===== src/rtl/muldiv_unit.sv =====
// Iterative RV32M multiply/divide unit: one shift-add or restoring-subtract step
// per cycle on operand magnitudes, with sign fix-up and a registered writeback.
module muldiv_unit #(
  parameter int WIDTH  = 32,
  parameter int ADDR_W = 5
) (
  input  logic              clk,
  input  logic              rst,
  input  logic              flush,
  input  logic              start,
  input  logic [2:0]        funct3,
  input  logic [WIDTH-1:0]  opA,
  input  logic [WIDTH-1:0]  opB,
  input  logic [ADDR_W-1:0] rdAddrIn,
  output logic              stall,
  output logic              busy,
  output logic              done,
  output logic [WIDTH-1:0]  result,
  output logic              rdWrite,
  output logic [ADDR_W-1:0] rdAddrOut
);

  localparam int CNT_W = (WIDTH > 1) ? $clog2(WIDTH) : 1;
  localparam logic [WIDTH-1:0] MIN_VAL = {1'b1, {(WIDTH-1){1'b0}}};
  localparam logic [CNT_W-1:0] LAST_CNT = CNT_W'(WIDTH - 1);

  typedef enum logic [1:0] {
    IDLE = 2'd0,
    CALC = 2'd1,
    DONE = 2'd2
  } state_t;

  state_t state, next_state;

  logic [2:0]        op_q;
  logic [ADDR_W-1:0] rd_q;
  logic              neg_a_q, neg_b_q;
  logic [WIDTH:0]    hi_q;
  logic [WIDTH-1:0]  lo_q;
  logic [WIDTH-1:0]  dvsr_q;
  logic [CNT_W-1:0]  cnt_q;
  logic              special_q;
  logic [WIDTH-1:0]  special_val_q;

  logic              sgn_a, sgn_b, b_zero, ovf, special_in;
  logic [WIDTH-1:0]  mag_a, mag_b, special_val;

  // Operand decode on the raw inputs, used only when a start is accepted.
  always_comb begin
    sgn_a = opA[WIDTH-1] & ((funct3 == 3'b001) | (funct3 == 3'b010) |
                            (funct3 == 3'b100) | (funct3 == 3'b110));
    sgn_b = opB[WIDTH-1] & ((funct3 == 3'b001) | (funct3 == 3'b100) |
                            (funct3 == 3'b110));
    mag_a = sgn_a ? (~opA + 1'b1) : opA;
    mag_b = sgn_b ? (~opB + 1'b1) : opB;
    b_zero = (opB == '0);
    ovf = funct3[2] & ~funct3[0] & (opA == MIN_VAL) & (opB == {WIDTH{1'b1}});
    special_in = funct3[2] & (b_zero | ovf);
    special_val = '0;
    if (b_zero) begin
      special_val = funct3[1] ? opA : {WIDTH{1'b1}};
    end else if (ovf) begin
      special_val = funct3[1] ? '0 : MIN_VAL;
    end
  end

  logic [WIDTH:0] add_sum, shifted, diff;
  logic           fits;

  always_comb begin
    add_sum = hi_q + (lo_q[0] ? {1'b0, dvsr_q} : '0);
    shifted = {hi_q[WIDTH-1:0], lo_q[WIDTH-1]};
    diff    = shifted - {1'b0, dvsr_q};
    fits    = (shifted >= {1'b0, dvsr_q});
  end

  logic [2*WIDTH-1:0] prod, prod_s;
  logic [WIDTH-1:0]   quo_s, rem_s, final_val;

  // Sign fix-up: product negated as a whole, quotient by sign XOR, remainder follows dividend.
  always_comb begin
    prod   = {hi_q[WIDTH-1:0], lo_q};
    prod_s = (neg_a_q ^ neg_b_q) ? (~prod + 1'b1) : prod;
    quo_s  = (neg_a_q ^ neg_b_q) ? (~lo_q + 1'b1) : lo_q;
    rem_s  = neg_a_q ? (~hi_q[WIDTH-1:0] + 1'b1) : hi_q[WIDTH-1:0];
    case (op_q)
      3'b000:                 final_val = prod_s[WIDTH-1:0];
      3'b001, 3'b010, 3'b011: final_val = prod_s[2*WIDTH-1:WIDTH];
      3'b100, 3'b101:         final_val = quo_s;
      default:                final_val = rem_s;
    endcase
    if (special_q) final_val = special_val_q;
  end

  always_ff @(posedge clk) begin
    if (rst) state <= IDLE;
    else     state <= next_state;
  end

  always_comb begin
    next_state = state;
    case (state)
      IDLE:    if (start) next_state = special_in ? DONE : CALC;
      CALC:    if (cnt_q == LAST_CNT) next_state = DONE;
      DONE:    next_state = IDLE;
      default: next_state = IDLE;
    endcase
    if (flush) next_state = IDLE;
  end

  always_comb begin
    busy  = (state != IDLE);
    stall = ((state == IDLE) && start) || (state == CALC);
  end

  assign rdWrite = done;

  // Datapath: latch in IDLE, iterate in CALC, register the writeback in DONE.
  always_ff @(posedge clk) begin
    if (rst) begin
      done          <= 1'b0;
      result        <= '0;
      rdAddrOut     <= '0;
      op_q          <= '0;
      rd_q          <= '0;
      neg_a_q       <= 1'b0;
      neg_b_q       <= 1'b0;
      hi_q          <= '0;
      lo_q          <= '0;
      dvsr_q        <= '0;
      cnt_q         <= '0;
      special_q     <= 1'b0;
      special_val_q <= '0;
    end else begin
      done <= 1'b0;
      case (state)
        IDLE: begin
          if (start && !flush) begin
            op_q          <= funct3;
            rd_q          <= rdAddrIn;
            neg_a_q       <= sgn_a;
            neg_b_q       <= sgn_b;
            hi_q          <= '0;
            lo_q          <= funct3[2] ? mag_a : mag_b;
            dvsr_q        <= funct3[2] ? mag_b : mag_a;
            cnt_q         <= '0;
            special_q     <= special_in;
            special_val_q <= special_val;
          end
        end
        CALC: begin
          if (op_q[2]) begin
            if (fits) begin
              hi_q <= diff;
              lo_q <= {lo_q[WIDTH-2:0], 1'b1};
            end else begin
              hi_q <= shifted;
              lo_q <= {lo_q[WIDTH-2:0], 1'b0};
            end
          end else begin
            hi_q <= {1'b0, add_sum[WIDTH:1]};
            lo_q <= {add_sum[0], lo_q[WIDTH-1:1]};
          end
          cnt_q <= cnt_q + 1'b1;
        end
        DONE: begin
          if (!flush) begin
            done      <= 1'b1;
            result    <= final_val;
            rdAddrOut <= rd_q;
          end
        end
        default: ;
      endcase
    end
  end

endmodule


===== config.mk =====
export PLATFORM = ihp-sg13g2
export DESIGN_NAME = muldiv_unit
export DESIGN_NICKNAME = d
export VERILOG_FILES = /design/src/rtl/muldiv_unit.sv
export SDC_FILE = /design/constraint.sdc
export NUM_CORES = 1
export LEC_CHECK = 0
export BUFFER_PORTS_ARGS = -buffer_cell sg13g2_buf_2
export CAP_MARGIN = 20
export CORE_MARGIN = 30
export CORE_UTILIZATION = 30
export CTS_BUF_LIST = sg13g2_buf_16
export CTS_CLUSTER_DIAMETER = 100
export DETAILED_ROUTE_END_ITERATION = 8
export PLACE_DENSITY = 0.44
export SLEW_MARGIN = 15
export SYNTH_ARGS = -nofsm -noshare
export SYNTH_HDL_FRONTEND = slang
export SYNTH_SLANG_ARGS = --single-unit

===== constraint.sdc =====
create_clock -name clk -period 2.4 [get_ports clk]
set_input_delay 0.12 -clock clk [delete_from_list [all_inputs] [get_ports clk]]
set_output_delay 0.12 -clock clk [all_outputs]
set_load 0.02 [all_outputs]

---- After elaboration in Yosys (flattened, before gate mapping) ----
Cells that the tools add are included.
storage, ports and cells
  bits in registers ....................... 185
  input bits .............................. 76
  output and inout port bits .............. 41
  logic and storage cells ................. 107
cells by class
  add/subtract/negate cells ............... 8
  order comparisons ....................... 1
  eq/ne operators ......................... 17
  multiplexer cells ....................... 29
  bitwise operators ....................... 21
  reduce and logical (&&, ||, !) cells .... 17
operators with widths
  operator               count
  $mux 32                14
  $add 32x1->32 const B  4
  $not 32->32            4
  $mux 33                3
  $pmux 32 s3            1
  $pmux 33 s2            1
  $add 64x1->64 const B  1
  $eq 32x32->1 const B   2
  $mux 64                1
  $not 64->64            1
  $pmux 32 s2            1
  $add 33x32->33         1
  $ge 33x32->1           1
  $sub 33x32->33         1
  $logic_not 32->1       1
  $eq 3x3->1 const B     4
  $pmux 5 s2             1
  $eq 3x2->1 const B     3
  $reduce_and 2->1       4
  $and 1x1->1            6
  $eq 3x1->1 const B     2
  $mux 2                 3
  $or 1x1->1             6
  $reduce_or 2->1        3
  other kinds (18)       24

---- Longest topological paths before layout ----
Gate-level depths: netlist (run 1).
  word-level depth ........................ 9
  depth in mapped cells ................... 19
  mapped depth without buffers ............ 13

---- Least setup slack after synthesis (run 1) ----
No wires, ideal clock.
  kind .................................... register to register
  start ................................... register lo_q[1]
  end ..................................... register result[15]
  library setup time ...................... 0.125 ns
  arrival time ............................ 2.253 ns
  required time ........................... 2.275 ns
  slack ................................... 0.022 ns
  cell stages (with the launch flop) ...... 19
  path buffers ............................ 5
  path through ............................ dfrbpq_1 buf_8 or4_1 buf_4 nor4_2 and4_1 buf_2 nand4_1 nor4_2 and4_1 buf_2 nand2b_2 or2_1 buf_4 nor3_2 nor3_1 a21o_1 a221oi_1 o21ai_1
between the ends
  word-level cells in the longest chain between the ends .. 5
  elaborated cells on any way between the ends .. 8
RTL lines
  element                                         RTL line  text
  start, declared                                 39        logic [WIDTH-1:0] lo_q;
  start signal, assigned                          144       lo_q <= funct3[2] ? mag_a : mag_b;
  start signal, assigned                          155       lo_q <= {lo_q[WIDTH-2:0], 1'b1};
  start signal, assigned                          158       lo_q <= {lo_q[WIDTH-2:0], 1'b0};
  $not 64->64 or $not 32->32 (tied branches)      83, 84
  $add 64x1->64 or $add 32x1->32 (tied branches)  83, 84
  $mux 64 or $mux 32 (tied branches)              83, 84
  $pmux 32 s3 (*)                                 86        case (op_q)
  $mux 32 (*)                                     92        if (special_q) final_val = special_val_q;
  end signal, assigned                            169       result <= final_val;
  end, declared                                   18        output logic [WIDTH-1:0] result,
Every way passes the cells marked *; elsewhere a longest branch is shown, timed or not.
A chain may end at the register's enable or synchronous reset.

---- Final worst setup path (run 1) ----
  start ................................... register dvsr_q[1]
  end ..................................... register hi_q[31]
between the ends
  word-level cells in the longest chain between the ends .. 4
  elaborated cells on any way between the ends .. 7
RTL lines
  element                                    RTL line  text
  start, declared                            40        logic [WIDTH-1:0] dvsr_q;
  start signal, assigned                     145       dvsr_q <= funct3[2] ? mag_b : mag_a;
  $mux 32 (tied with other cells)            71        add_sum = hi_q + (lo_q[0] ? {1'b0, dvsr_q} : '0);
  $add 33x32->33 or $mux 33 (tied branches)  71, 153
  $mux 33 (*)                                152       if (op_q[2]) begin
  $pmux 33 s2 (*)                            136       case (state)
  end signal, assigned                       154       hi_q <= diff;
  end signal, assigned                       157       hi_q <= shifted;
  end signal, assigned                       161       hi_q <= {1'b0, add_sum[WIDTH:1]};
  end, declared                              38        logic [WIDTH:0] hi_q;
Marked as above.

==> results of run 1 <==
## area by class of cell
type                            instances  area (µm²)
Clock inverter                          7        38.1
Fill cell                            7565       70600
Inverter                               90         490
Clock buffer                           49        2220
Timing Repair Buffer                  690        6110
Tie cell                              185        1340
Multi-Input combinational cell       2122       21400
Sequential cell                       185        9080
## timing repair
item / CTS / global route
gates resized for setup: 17 / 108
setup buffers: 31 / 40
pin swaps: 18 / 77
endpoints found under the hold margin: 9 / 0
endpoints found under the setup margin: 48 / 61
hold buffers: 8 / 0
## cell usage after synthesis (all sizes together)
master / count
or2: 45
and2: 38
a21oi: 246
or3: 13
o21ai: 342
buf: 382
and3: 10
and4: 4
nor2b: 49
tiehi: 1
a22oi: 75
inv: 90
mux2: 53
nand4: 37
xnor2: 184
xor2: 56
dfrbpq: 185
nor4: 42
nand3: 67
a221oi: 58
nor2: 333
or4: 9
a21o: 38
nor3: 95
nand3b: 5
nand2: 274
nand2b: 49
## worst register-to-register path, stage by stage (launching register included)
cell,delay [ps]
dfrbpq_2,180
buf_2,80
buf_1,70
or2_1,110
a221oi_1,210
or4_1,200
a21oi_2,140
o21ai_1,130
buf_2,140
nand4_1,150
buf_1,100
nand4_1,50
nand3_1,100
a221oi_1,160
buf_2,120
nor2b_2,50
a22oi_1,120
mux2_1,130
nand4_1,110
## path summary, 6_finish.rpt
path | depth (start not counted) | endpoint
min reg2reg | 2 | result[19]$_SDFFE_PP0P_
min | 2 | hi_q[5]$_SDFFE_PP0P_
max reg2reg | 18 | hi_q[31]$_SDFFE_PP0P_
max | 18 | hi_q[31]$_SDFFE_PP0P_
## cell usage in the layout (no fill, tap or decap), types with 14 or more instances in the layout
cell type / synthesis / layout
nand2b_1: 48 / 48
a22oi_1: 75 / 75
xnor2_1: 184 / 184
a21oi_1: 243 / 223
mux2_1: 53 / 53
buf_16: 0 / 54
nor4_2: 9 / 24
nor2_2: 6 / 23
a221oi_1: 58 / 58
a21oi_2: 3 / 23
nor2_1: 327 / 310
dfrbpq_1: 185 / 178
nor3_1: 91 / 83
and2_1: 38 / 38
nand3_1: 67 / 67
xor2_1: 56 / 56
buf_4: 21 / 14
a21o_1: 38 / 38
inv_1: 90 / 97
or2_1: 45 / 43
nor4_1: 33 / 18
nand2_1: 272 / 268
buf_8: 6 / 24
tiehi: 1 / 185
nand4_1: 37 / 37
buf_1: 311 / 449
buf_2: 44 / 190
nor2b_1: 47 / 45
o21ai_1: 342 / 342
## report_power, final
part / total, W / switching, W / internal, W
registers: 0.00455 / 0.000144 / 0.00440
clock network: 0.00426 / 0.00128 / 0.00297
logic: 0.00289 / 0.00179 / 0.00109
total: 0.0117 / 0.00322 / 0.00847
## kinds of logic (layout without fill, tap and decap cells)
group | after synthesis | in the layout
buffers and inverters | 472 | 836
other | 1 | 185
AND/OR/NAND/NOR | 1070 | 1070
flip-flops | 185 | 185
AO/OA/AOI/OAI | 759 | 759
XOR/XNOR | 240 | 240
multiplexers | 53 | 53
## flip-flops by register name, summed over array words and instances (netlist names)
signal / cells
rd_q: 5
lo_q: 32
special_val_q: 32
hi_q: 33
rdAddrOut: 5
cnt_q: 5
result: 32
neg_b_q: 1
done: 1
op_q: 3
state: 2
dvsr_q: 32
neg_a_q: 1
special_q: 1
## per-layer routing
layer | wire length (µm) | part of all wire, %
Metal2 | 55300 | 50
Metal5 | 0 | 0
Metal4 | 3700 | 3.3
Metal3 | 52600 | 47
## stage by stage
step / setup WS [ps] / setup TNS (ps) / area [µm²] / utilization, % / total power (W)
6_report: -79.4 / -647 / 40700 / 36.6 / 0.0117
5_1_grt: -201 / -7750 / 40700 / 36.6 / 0.0122
4_1_cts: -17.7 / -48.9 / 39800 / 35.8 / 0.0116
3_5_place_dp: -285 / -8560 / 37100 / 33.4 / 0.00725
3_3_place_gp: -305 / -7530 / 37100 / 33.4 / 0.00724
2_1_floorplan: 22.4 / 0 / 35000 / - / 0.00627
==> summary.md, run 1 <==
| Metric | Value |
|---|---|
| Syn avg cell area | `12.1 µm²` |
| Reg-to-reg setup timing slack | `-80 ps` |
| N_taps | `0` |
| First-pass GRT wire length | `160000 µm` |
| Syn. warnings | `1` |
| Startpoint types | `flip-flop` |
| Crit-path cells | `buf_2, buf_1, or2_1, a221oi_1, or4_1, a21oi_2, o21ai_1, buf_2, nand4_1, buf_1, nand4_1, nand3_1, a221oi_1, buf_2, nor2b_2, a22oi_1, mux2_1, nand4_1` |
| Vias per inst | `6.24` |
| Critical Path End Type | `flip-flop` |
| F_max | `403 MHz` |
| ANT cells | `0` |
| Setup CP Type | `flip-flop to flip-flop` |
| Setup-failing EPs final | `17` |
| WL final | `112000 µm` |
| Placer congestion estimate | `0.506` |
| CTS buffer count | `49` |
| # port buffers | `116` |
| Largest family of logic cells by synthesized area | `simple AND/OR/NAND/NOR gates` |
| Die width | `395 µm` |
| Largest net degree at the start of global routing | `17` |
| Die Ht | `395 µm` |
| Leading area contributor after synthesis | `dfrbpq_1` |
| RSZ-0062 raised after global routing | `true` |
| Dpl cells | `3206` |
| Leak | `4550 nW` |
| Failing checks | `fanout limit, setup timing` |
| Crit path buf inv count | `5` |
| Post-synthesis mux area share | `2.85%` |
| Worst Setup SP | `dvsr_q[1]$_SDFFE_PP0P_` |
| Layout cell share with drive strength beyond 1 | `11.5%` |
| Cell Rows | `88` |
| Metal3 usage | `15.8%` |
| Simple-gate share of the synthesized area | `27.0%` |
| CP delay by family, top | `simple AND/OR/NAND/NOR gates` |
| Die area | `0.156 mm²` |
| Clock sink total | `185` |
| Complex-gate fraction of the synthesized area | `22.2%` |
| Post-synthesis register bit count | `185` |
| Initial Utilization | `30.3%` |
| Clk Tree Root Cell | `buf_16` |
| Routed len/inst | `33.5 µm` |
| Core Area | `0.111 mm²` |
| Worst Path Arrival | `2650 ps` |
| Hold Startpoint | `rst` |
| Detailed Routing Iterations Pass 1 | `4` |
| Non-filler cells, final | `3328` |
| Vias | `20781` |
| Skew final | `15.5 ps` |
| Area Growth Syn to Fin | `20.9%` |
| Total GRT Usage | `9.13%` |
| CTS clk-pin slew, worst paths | `20 ps` |
| Ports | `117` |
| Synth top area share | `26.9%` |
| Hold WC Path Type | `input pin to flip-flop` |
| Max-slew headroom | `76.0%` |
| Worst Path Required | `2570 ps` |
| Metal2 Track Usage GR | `21.2%` |
| Mapped Cells | `2780` |
| Synth cell types | `37` |
| Seq/Total Area, Yosys | `26.9%` |
| Final worst path period need | `2480 ps` |
| Max_cap viols | `0` |
| Top area cells in the synthesized netlist | `dfrbpq_1 27%, o21ai_1 9.2%, xnor2_1 7.9%, nor2_1 7.0%, buf_1 6.7%` |
| Final Cycle Share | `103%` |
| Nets | `3399` |
| Antenna violations before repair | `0` |
| Worst-margin pin slew | `601 ps` |
| Status | `finished with violations` |
| Max-fanout violation count | `1` |
| Remaining DRCs | `0` |
| Max IR drop VDD | `10.9 mV` |
| Final Slew Violations | `0` |
| Max incr delay on CP | `210 ps` |
| Slowest cell on crit path | `a221oi_1` |
| Xor/xnor share of the synthesized area | `10.3%` |
| Synthesized area | `0.0337 mm²` |
| CP Max Fanout | `3` |
| Final HPWL DP | `92700 µm` |
| Gr busiest metal | `Metal2` |
| Clock Latency Late Sink | `320 ps` |
| Final hold vios | `0` |
| PwrDens | `287 mW/mm²` |
| CTS tree | `done` |
| Detail Route Antenna Nets | `0` |
| Hold Slack | `52.1 ps` |
| Worst flop-to-flop path startpoint | `dvsr_q[1]$_SDFFE_PP0P_` |
| Number of global-route vias before repair | `20677` |
| Metal4 Use GR | `0.0702%` |
| Max clock buf depth | `3` |
| H-tree Lvls | `5` |
| DR iter-0 viols | `1131` |
| GRT overflow | `0` |
| Setup ws final | `-79.4 ps` |
No activity file was read; power rests on OpenSTA's default activity.
==> inputs of run 2 (changes only) <==
CTS_BUF_LIST = sg13g2_buf_4 sg13g2_buf_8   (was sg13g2_buf_16)
==> summary.md, run 2 (synthesis gave the netlist of run 1 again) <==
| Metric | Value |
|---|---|
| Status | `finished with violations (unchanged)` |
| Failing checks | `fanout limit, setup timing (unchanged)` |
| Crit-path cells | `or4_1, nor4_2, buf_1, and4_1, nand4_1, buf_4, nor4_2, and4_1, nand2b_2, buf_8, buf_16, o21ai_1, xnor2_1, a221oi_1, buf_2, nor4_2 (was buf_2, buf_1, or2_1, a221oi_1, or4_1, a21oi_2, o21ai_1, buf_2, nand4_1, buf_1, nand4_1, nand3_1, a221oi_1, buf_2, nor2b_2, a22oi_1, mux2_1, nand4_1)` |
| Final worst path period need | `2500 ps (was 2480 ps)` |
| Detailed Routing Iterations Pass 1 | `5 (was 4)` |
| Critical Path End Type | `flip-flop (unchanged)` |
| Sequential fraction of design power | `45.2% (was 38.9%)` |
| PwrDens | `252 mW/mm² (was 287 mW/mm²)` |
| Worst-margin pin slew | `642 ps (was 601 ps)` |
| CTS buffer count | `49 (unchanged)` |
| Final Slew Violations | `0 (unchanged)` |
| Skew final | `12.0 ps (was 15.5 ps)` |
| N_taps | `0 (unchanged)` |
| CP Max Fanout | `7 (was 3)` |
| Final HPWL DP | `92700 µm (unchanged)` |
| Setup TNS | `-483 ps (was -647 ps)` |
| # port buffers | `116 (unchanged)` |
| Startpoint types | `flip-flop (unchanged)` |
| Non-filler cells, final | `3341 (was 3328)` |
| Crit-path most repeated cell | `nor4_2` |
| Placer congestion estimate | `0.506 (unchanged)` |
| Total GRT Usage | `9.14% (was 9.13%)` |
| Max_cap viols | `0 (unchanged)` |
| Max-fanout violation count | `1 (unchanged)` |
| Top reg by flops | `hi_q (unchanged)` |
| Setup CP Type | `flip-flop to flip-flop (unchanged)` |
| Hold Slack | `76.6 ps (was 52.1 ps)` |
| Slowest cell on crit path | `a221oi_1 (unchanged)` |
| Hold Startpoint | `opA[3] (was rst)` |
| Core Area | `0.111 mm² (unchanged)` |
| Routed len/inst | `33.3 µm (was 33.5 µm)` |
| Worst Path Required | `2620 ps (was 2570 ps)` |
| Final Cycle Share | `104% (was 103%)` |
| Reg-to-reg setup timing slack | `-100 ps (was -80 ps)` |
| First-pass GRT wire length | `160000 µm (about the same)` |
| Worst flop-to-flop path startpoint | `lo_q[1]$_SDFFE_PP0P_ (was dvsr_q[1]$_SDFFE_PP0P_)` |
| Die width | `395 µm (unchanged)` |
| Finished Core Util | `35.9% (was 36.6%)` |
| Ports | `117 (unchanged)` |
| Clk Tree Root Cell | `buf_8 (was buf_16)` |
| Worst Path Arrival | `2720 ps (was 2650 ps)` |
| Antenna violations before repair | `0 (unchanged)` |
| GRT overflow | `0 (unchanged)` |
| Pint | `0.00706 W (was 0.00847 W)` |
| Number of global-route vias before repair | `20743 (was 20677)` |
| Sw frac | `29.6% (was 27.6%)` |
| Max IR drop VDD | `11.5 mV (was 10.9 mV)` |
| Final hold vios | `0 (unchanged)` |
| Clock sink total | `185 (unchanged)` |
| CTS tree | `done (unchanged)` |
| Pre-CTS WS | `-285 ps (unchanged)` |
| WL final | `111000 µm (was 112000 µm)` |
| Nets | `3412 (was 3399)` |
| Detail Route Antenna Nets | `0 (unchanged)` |
| RSZ-0062 raised after global routing | `true (unchanged)` |
| Setup-failing EPs final | `15 (was 17)` |
| H-tree Lvls | `5 (unchanged)` |
| Dpl cells | `3206 (unchanged)` |
| Net Switching | `0.00297 W (was 0.00322 W)` |
| Worst Setup SP | `lo_q[1]$_SDFFE_PP0P_ (was dvsr_q[1]$_SDFFE_PP0P_)` |
| F_max | `400 MHz (was 403 MHz)` |
| Max-slew headroom | `74.4% (was 76.0%)` |
| Commonest cells after routing, fill and taps aside | `462 x buf_1, 342 x o21ai_1, 304 x nor2_1 (was 449 x buf_1, 342 x o21ai_1, 310 x nor2_1)` |
| Combinational share of power | `29.6% (was 24.7%)` |
| Die area | `0.156 mm² (unchanged)` |
| Max incr delay on CP | `300 ps (was 210 ps)` |
| Largest net degree at the start of global routing | `17 (unchanged)` |
| Layout cell share with drive strength beyond 1 | `11.4% (was 11.5%)` |
| Setup ws final | `-97.8 ps (was -79.4 ps)` |
| DR iter-0 viols | `1204 (was 1131)` |
| Most common cell after layout, fill and taps aside | `buf_1 (unchanged)` |
| Vias | `20801 (was 20781)` |
| Remaining DRCs | `0 (unchanged)` |
| Clock Latency Late Sink | `350 ps (was 320 ps)` |
| Vias per inst | `6.23 (was 6.24)` |
| Clock power frac | `25.2% (was 36.4%)` |
| Area Growth Syn to Fin | `18.4% (was 20.9%)` |
| Largest register FFs | `33 (unchanged)` |
| Cell Rows | `88 (unchanged)` |
| Die Ht | `395 µm (unchanged)` |
| ANT cells | `0 (unchanged)` |
| Initial Utilization | `30.3% (unchanged)` |
| Max clock buf depth | `3 (unchanged)` |
| Hold WC Path Type | `input pin to flip-flop (unchanged)` |
| Leak | `4580 nW (was 4550 nW)` |
| CTS clk-pin slew, worst paths | `30 ps (was 20 ps)` |
## run 2: cell count changes in the layout (fill, tap and decap cells not counted), moves of 2 or more
| cell | change |
|---|---|
| buf_8 | +54 |
| buf_16 | -47 |
| buf_1 | +13 |
| buf_2 | -9 |
| nor2_1 | -6 |
| nor2_2 | +6 |
| dlygate4sd3_1 | +4 |
| buf_4 | -2 |
| nor4_1 | +2 |
| nor4_2 | -2 |
## run 2: routing by layer
layer | vias to the layer above | routed length (µm) | track usage, %
Metal5 | - | 51 | 0
Metal4 | 6 | 4110 | 0.140
Metal3 | 617 | 52500 | 15.7
Metal2 | 9726 | 54700 | 21.2
Metal1 | 10452 | - | -
## run 2: cell type report
| cell class | instances | area, µm² |
|---|---|---|
| fillers | 7610 | 71400 |
| tie cells | 185 | 1340 |
| repair buffers | 703 | 6370 |
| inverters | 90 | 490 |
| clock inverters | 7 | 38.1 |
| clock buffers | 49 | 1160 |
| flip-flops and latches | 185 | 9080 |
| multi-input cells | 2122 | 21400 |
## run 2: power groups by stage
| stage | combinational [W] | clock, W | sequential [W] |
|---|---|---|---|
| after floorplan | 0.00181 | 0 | 0.00446 |
| after global placement | 0.00266 | 0 | 0.00457 |
| after detailed placement | 0.00267 | 0 | 0.00458 |
| after CTS | 0.00276 | 0.00257 | 0.00454 |
| after global routing | 0.00325 | 0.00272 | 0.00456 |
| final | 0.00297 | 0.00253 | 0.00454 |
## run 2: path summary, 6_finish.rpt
kind / end / cells past startpoint
max: result[18]$_SDFFE_PP0P_ / 16
min: special_val_q[3]$_SDFFE_PP0P_ / 5
max reg2reg: result[18]$_SDFFE_PP0P_ / 16
min reg2reg: result[19]$_SDFFE_PP0P_ / 2
## run 2: critical path, delay by kind of cell, from the launching register on
family                 cells  cell delay (ps)
buffers and inverters      5              570
XOR/XNOR                   1               90
AO/OA/AOI/OAI              2              400
AND/OR/NAND/NOR            8             1150
flip-flops                 1              170
## run 2: timing repair
| item | 4_1_cts | 5_1_grt |
|---|---|---|
| hold buffers | 11 | 1 |
| gates cloned | 0 | 0 |
| pin swaps | 33 | 89 |
| hold endpoints to repair | 11 | 1 |
| setup buffers | 38 | 43 |
| resized for setup | 31 | 102 |
| endpoints found under the setup margin | 54 | 63 |
## run 2: per-stage QoR
stage | instance area (µm²) | power, W
floorplan | 35000 | 0.00627
global placement | 37100 | 0.00724
detailed placement | 37100 | 0.00725
CTS | 38900 | 0.00987
global route | 39900 | 0.0105
finish | 39900 | 0.0100
==> inputs of run 3 (changes only) <==
CELL_PAD_IN_SITES_DETAIL_PLACEMENT = 2   (was unset)
CELL_PAD_IN_SITES_GLOBAL_PLACEMENT = 2   (was unset)
CORE_MARGIN = 20   (was 30)
PLACE_DENSITY = 0.67   (was 0.44)
==> summary.md, run 3 (synthesis gave the netlist of run 1 again) <==
| Metric | Value |
|---|---|
| Status | `finished with violations (unchanged)` |
| Failing checks | `fanout limit, setup timing (unchanged)` |
| CTS clk-pin slew, worst paths | `40 ps (was 30 ps)` |
| Clock Latency Late Sink | `360 ps (was 350 ps)` |
| GRT overflow | `0 (unchanged)` |
| Placer congestion estimate | `0.519 (was 0.506)` |
| CP delay by family, top | `buffers and inverters (was simple AND/OR/NAND/NOR gates)` |
| CP Max Fanout | `4 (was 7)` |
| First-pass GRT wire length | `180000 µm (was 160000 µm)` |
| Detail Route Antenna Nets | `0 (unchanged)` |
| Setup ws final | `-189 ps (was -97.8 ps)` |
| ANT cells | `0 (unchanged)` |
| Crit-path cells | `nand2b_1, a221oi_1, buf_2, o21ai_1, o21ai_1, buf_2, nand4_1, buf_4, a221oi_1, buf_2, o21ai_1, buf_2, a21o_1, o21ai_1, buf_2, nor2_2, buf_8, buf_16, buf_8, nor2_2, xnor2_1, o21ai_1 (was or4_1, nor4_2, buf_1, and4_1, nand4_1, buf_4, nor4_2, and4_1, nand2b_2, buf_8, buf_16, o21ai_1, xnor2_1, a221oi_1, buf_2, nor4_2)` |
| # port buffers | `116 (unchanged)` |
| Design Area, Final | `0.0398 mm² (was 0.0399 mm²)` |
| Final HPWL DP | `103000 µm (was 92700 µm)` |
| Routed len/inst | `37.0 µm (was 33.3 µm)` |
| Max incr delay on CP | `210 ps (was 300 ps)` |
| Largest net degree at the start of global routing | `17 (unchanged)` |
| Slowest cell on crit path | `dfrbpq_2 (was a221oi_1)` |
| Final Slew Violations | `0 (unchanged)` |
| Remaining DRCs | `0 (unchanged)` |
| Fillers | `7988 (was 7610)` |
| Setup CP Type | `flip-flop to flip-flop (unchanged)` |
| Setup-failing EPs final | `50 (was 15)` |
| Layout cell share with drive strength beyond 1 | `11.9% (was 11.4%)` |
| Number of global-route vias before repair | `22630 (was 20743)` |
| Die width | `375 µm (was 395 µm)` |
| Worst-margin pin slew | `488 ps (was 642 ps)` |
| Final worst path period need | `2590 ps (was 2500 ps)` |
| Final hold vios | `0 (unchanged)` |
| Die area | `0.141 mm² (was 0.156 mm²)` |
| FF/Latch Area | `0.00908 mm² (about the same)` |
| Skew final | `18.8 ps (was 12.0 ps)` |
| Vias per inst | `6.34 (was 6.23)` |
| Max_cap viols | `0 (unchanged)` |
| Non-filler cells, final | `3349 (was 3341)` |
| Sequential fraction of design power | `44.7% (was 45.2%)` |
| Worst Path Required | `2620 ps (about the same)` |
| Nets | `3420 (was 3412)` |
| F_max | `386 MHz (was 400 MHz)` |
| Sw frac | `30.8% (was 29.6%)` |
| Most common cell after layout, fill and taps aside | `buf_1 (unchanged)` |
| Core Area | `0.110 mm² (was 0.111 mm²)` |
| Antenna violations before repair | `0 (unchanged)` |
| Dpl cells | `3221 (was 3206)` |
| Post-Place Cell Area | `0.0372 mm² (was 0.0371 mm²)` |
| Crit path buf inv count | `9 (was 5)` |
| Area Growth Syn to Fin | `18.1% (was 18.4%)` |
| Pre-CTS WS | `-319 ps (was -285 ps)` |
| Clock power frac | `25.2% (about the same)` |
| Multi-input gate area | `0.0214 mm² (about the same)` |
| Leak | `4460 nW (was 4580 nW)` |
| Hold Startpoint | `rst (was opA[3])` |
| WL final | `124000 µm (was 111000 µm)` |
| CTS buffer count | `49 (unchanged)` |
| RSZ-0062 raised after global routing | `true (unchanged)` |
| Detailed Routing Iterations Pass 1 | `4 (was 5)` |
| Pint | `0.00704 W (was 0.00706 W)` |
| Max-slew headroom | `80.5% (was 74.4%)` |
| PwrDens | `256 mW/mm² (was 252 mW/mm²)` |
| Top reg by flops | `hi_q (unchanged)` |
| Max IR drop VDD | `7.50 mV (was 11.5 mV)` |
| CTS tree | `done (unchanged)` |
| H-tree Lvls | `5 (unchanged)` |
| Commonest cells after routing, fill and taps aside | `462 x buf_1, 342 x o21ai_1, 303 x nor2_1 (was 462 x buf_1, 342 x o21ai_1, 304 x nor2_1)` |
| Combinational share of power | `30.1% (was 29.6%)` |
| Clk Tree Root Cell | `buf_8 (unchanged)` |
| Hold WC Path Type | `input pin to flip-flop (unchanged)` |
| Largest register FFs | `33 (unchanged)` |
| Max clock buf depth | `3 (unchanged)` |
| Startpoint types | `flip-flop (unchanged)` |
| DR iter-0 viols | `1202 (was 1204)` |
| Total GRT Usage | `11.2% (was 9.14%)` |
| Die Ht | `375 µm (was 395 µm)` |
| Initial Utilization | `30.6% (was 30.3%)` |
| Worst flop-to-flop path startpoint | `hi_q[0]$_SDFFE_PP0P_ (was lo_q[1]$_SDFFE_PP0P_)` |
| Clock sink total | `185 (unchanged)` |
| Net Switching | `0.00313 W (was 0.00297 W)` |
| Vias | `21224 (was 20801)` |
| Worst Path Arrival | `2810 ps (was 2720 ps)` |
| Cell Rows | `87 (was 88)` |
| Worst Setup SP | `hi_q[0]$_SDFFE_PP0P_ (was lo_q[1]$_SDFFE_PP0P_)` |
| Max-fanout violation count | `1 (unchanged)` |
| N_taps | `0 (unchanged)` |
| Ports | `117 (unchanged)` |
| Final Cycle Share | `108% (was 104%)` |
| Critical Path End Type | `flip-flop (unchanged)` |
==> run 3: metrics by stage <==
stage	total power, W	setup TNS (ps)	util [%]	hold slack (ps)
global route	0.0106	-14430	36.2	10.8
detailed placement	0.00738	-9310	33.8	291
finish	0.0102	-4870	36.2	36.2
CTS	0.0101	-1360	35.6	11.5
global placement	0.00729	-3900	33.8	284
floorplan	0.00627	0	-	226
==> run 3: path summary, 6_finish.rpt <==
check / slack (ps) / endpoint / cells after the start
worst max-delay path: -190 / hi_q[27]$_SDFFE_PP0P_ / 22
worst min register to register: 290 / result[25]$_SDFFE_PP0P_ / 2
worst min-delay path: 40 / hi_q[32]$_SDFFE_PP0P_ / 2
worst max register to register: -190 / hi_q[27]$_SDFFE_PP0P_ / 22
==> run 3: layout make-up <==
| class | instances | share of cell area (%) |
|---|---|---|
| multi-input cells | 2122 | 53.9 |
| flip-flops and latches | 185 | 22.8 |
| repair buffers | 711 | 15.7 |
| tie cells | 185 | 3.38 |
| clock buffers | 49 | 2.91 |
| inverters | 90 | 1.23 |
| clock inverters | 7 | 0.0958 |
==> run 3: per-layer routing <==
metal	GRT usage (%)	up-vias	wire length [µm]	part of all wire, %
Metal4	0.404	6	4030	3.3
Metal5	0	-	62	0.050
Metal1	-	10471	-	-
Metal2	26.9	10294	63800	52
Metal3	18.4	453	56000	45
==> run 3: what timing repair did <==
action                                 CTS  global route
pin swaps                               50            84
setup buffers                           55            31
endpoints found under the hold margin    6             0
gates resized for setup                 50            81
cloned                                   0             0
hold buffers                             6             0
setup endpoints to repair               55            66
==> run 3: power by group through the flow <==
stage / Combinational, W / Clock [W] / Sequential (W)
after detailed placement: 0.00280 / 0 / 0.00458
after global placement: 0.00272 / 0 / 0.00457
after global routing: 0.00334 / 0.00275 / 0.00456
after CTS: 0.00295 / 0.00259 / 0.00454
after floorplan: 0.00181 / 0 / 0.00446
final: 0.00307 / 0.00256 / 0.00455
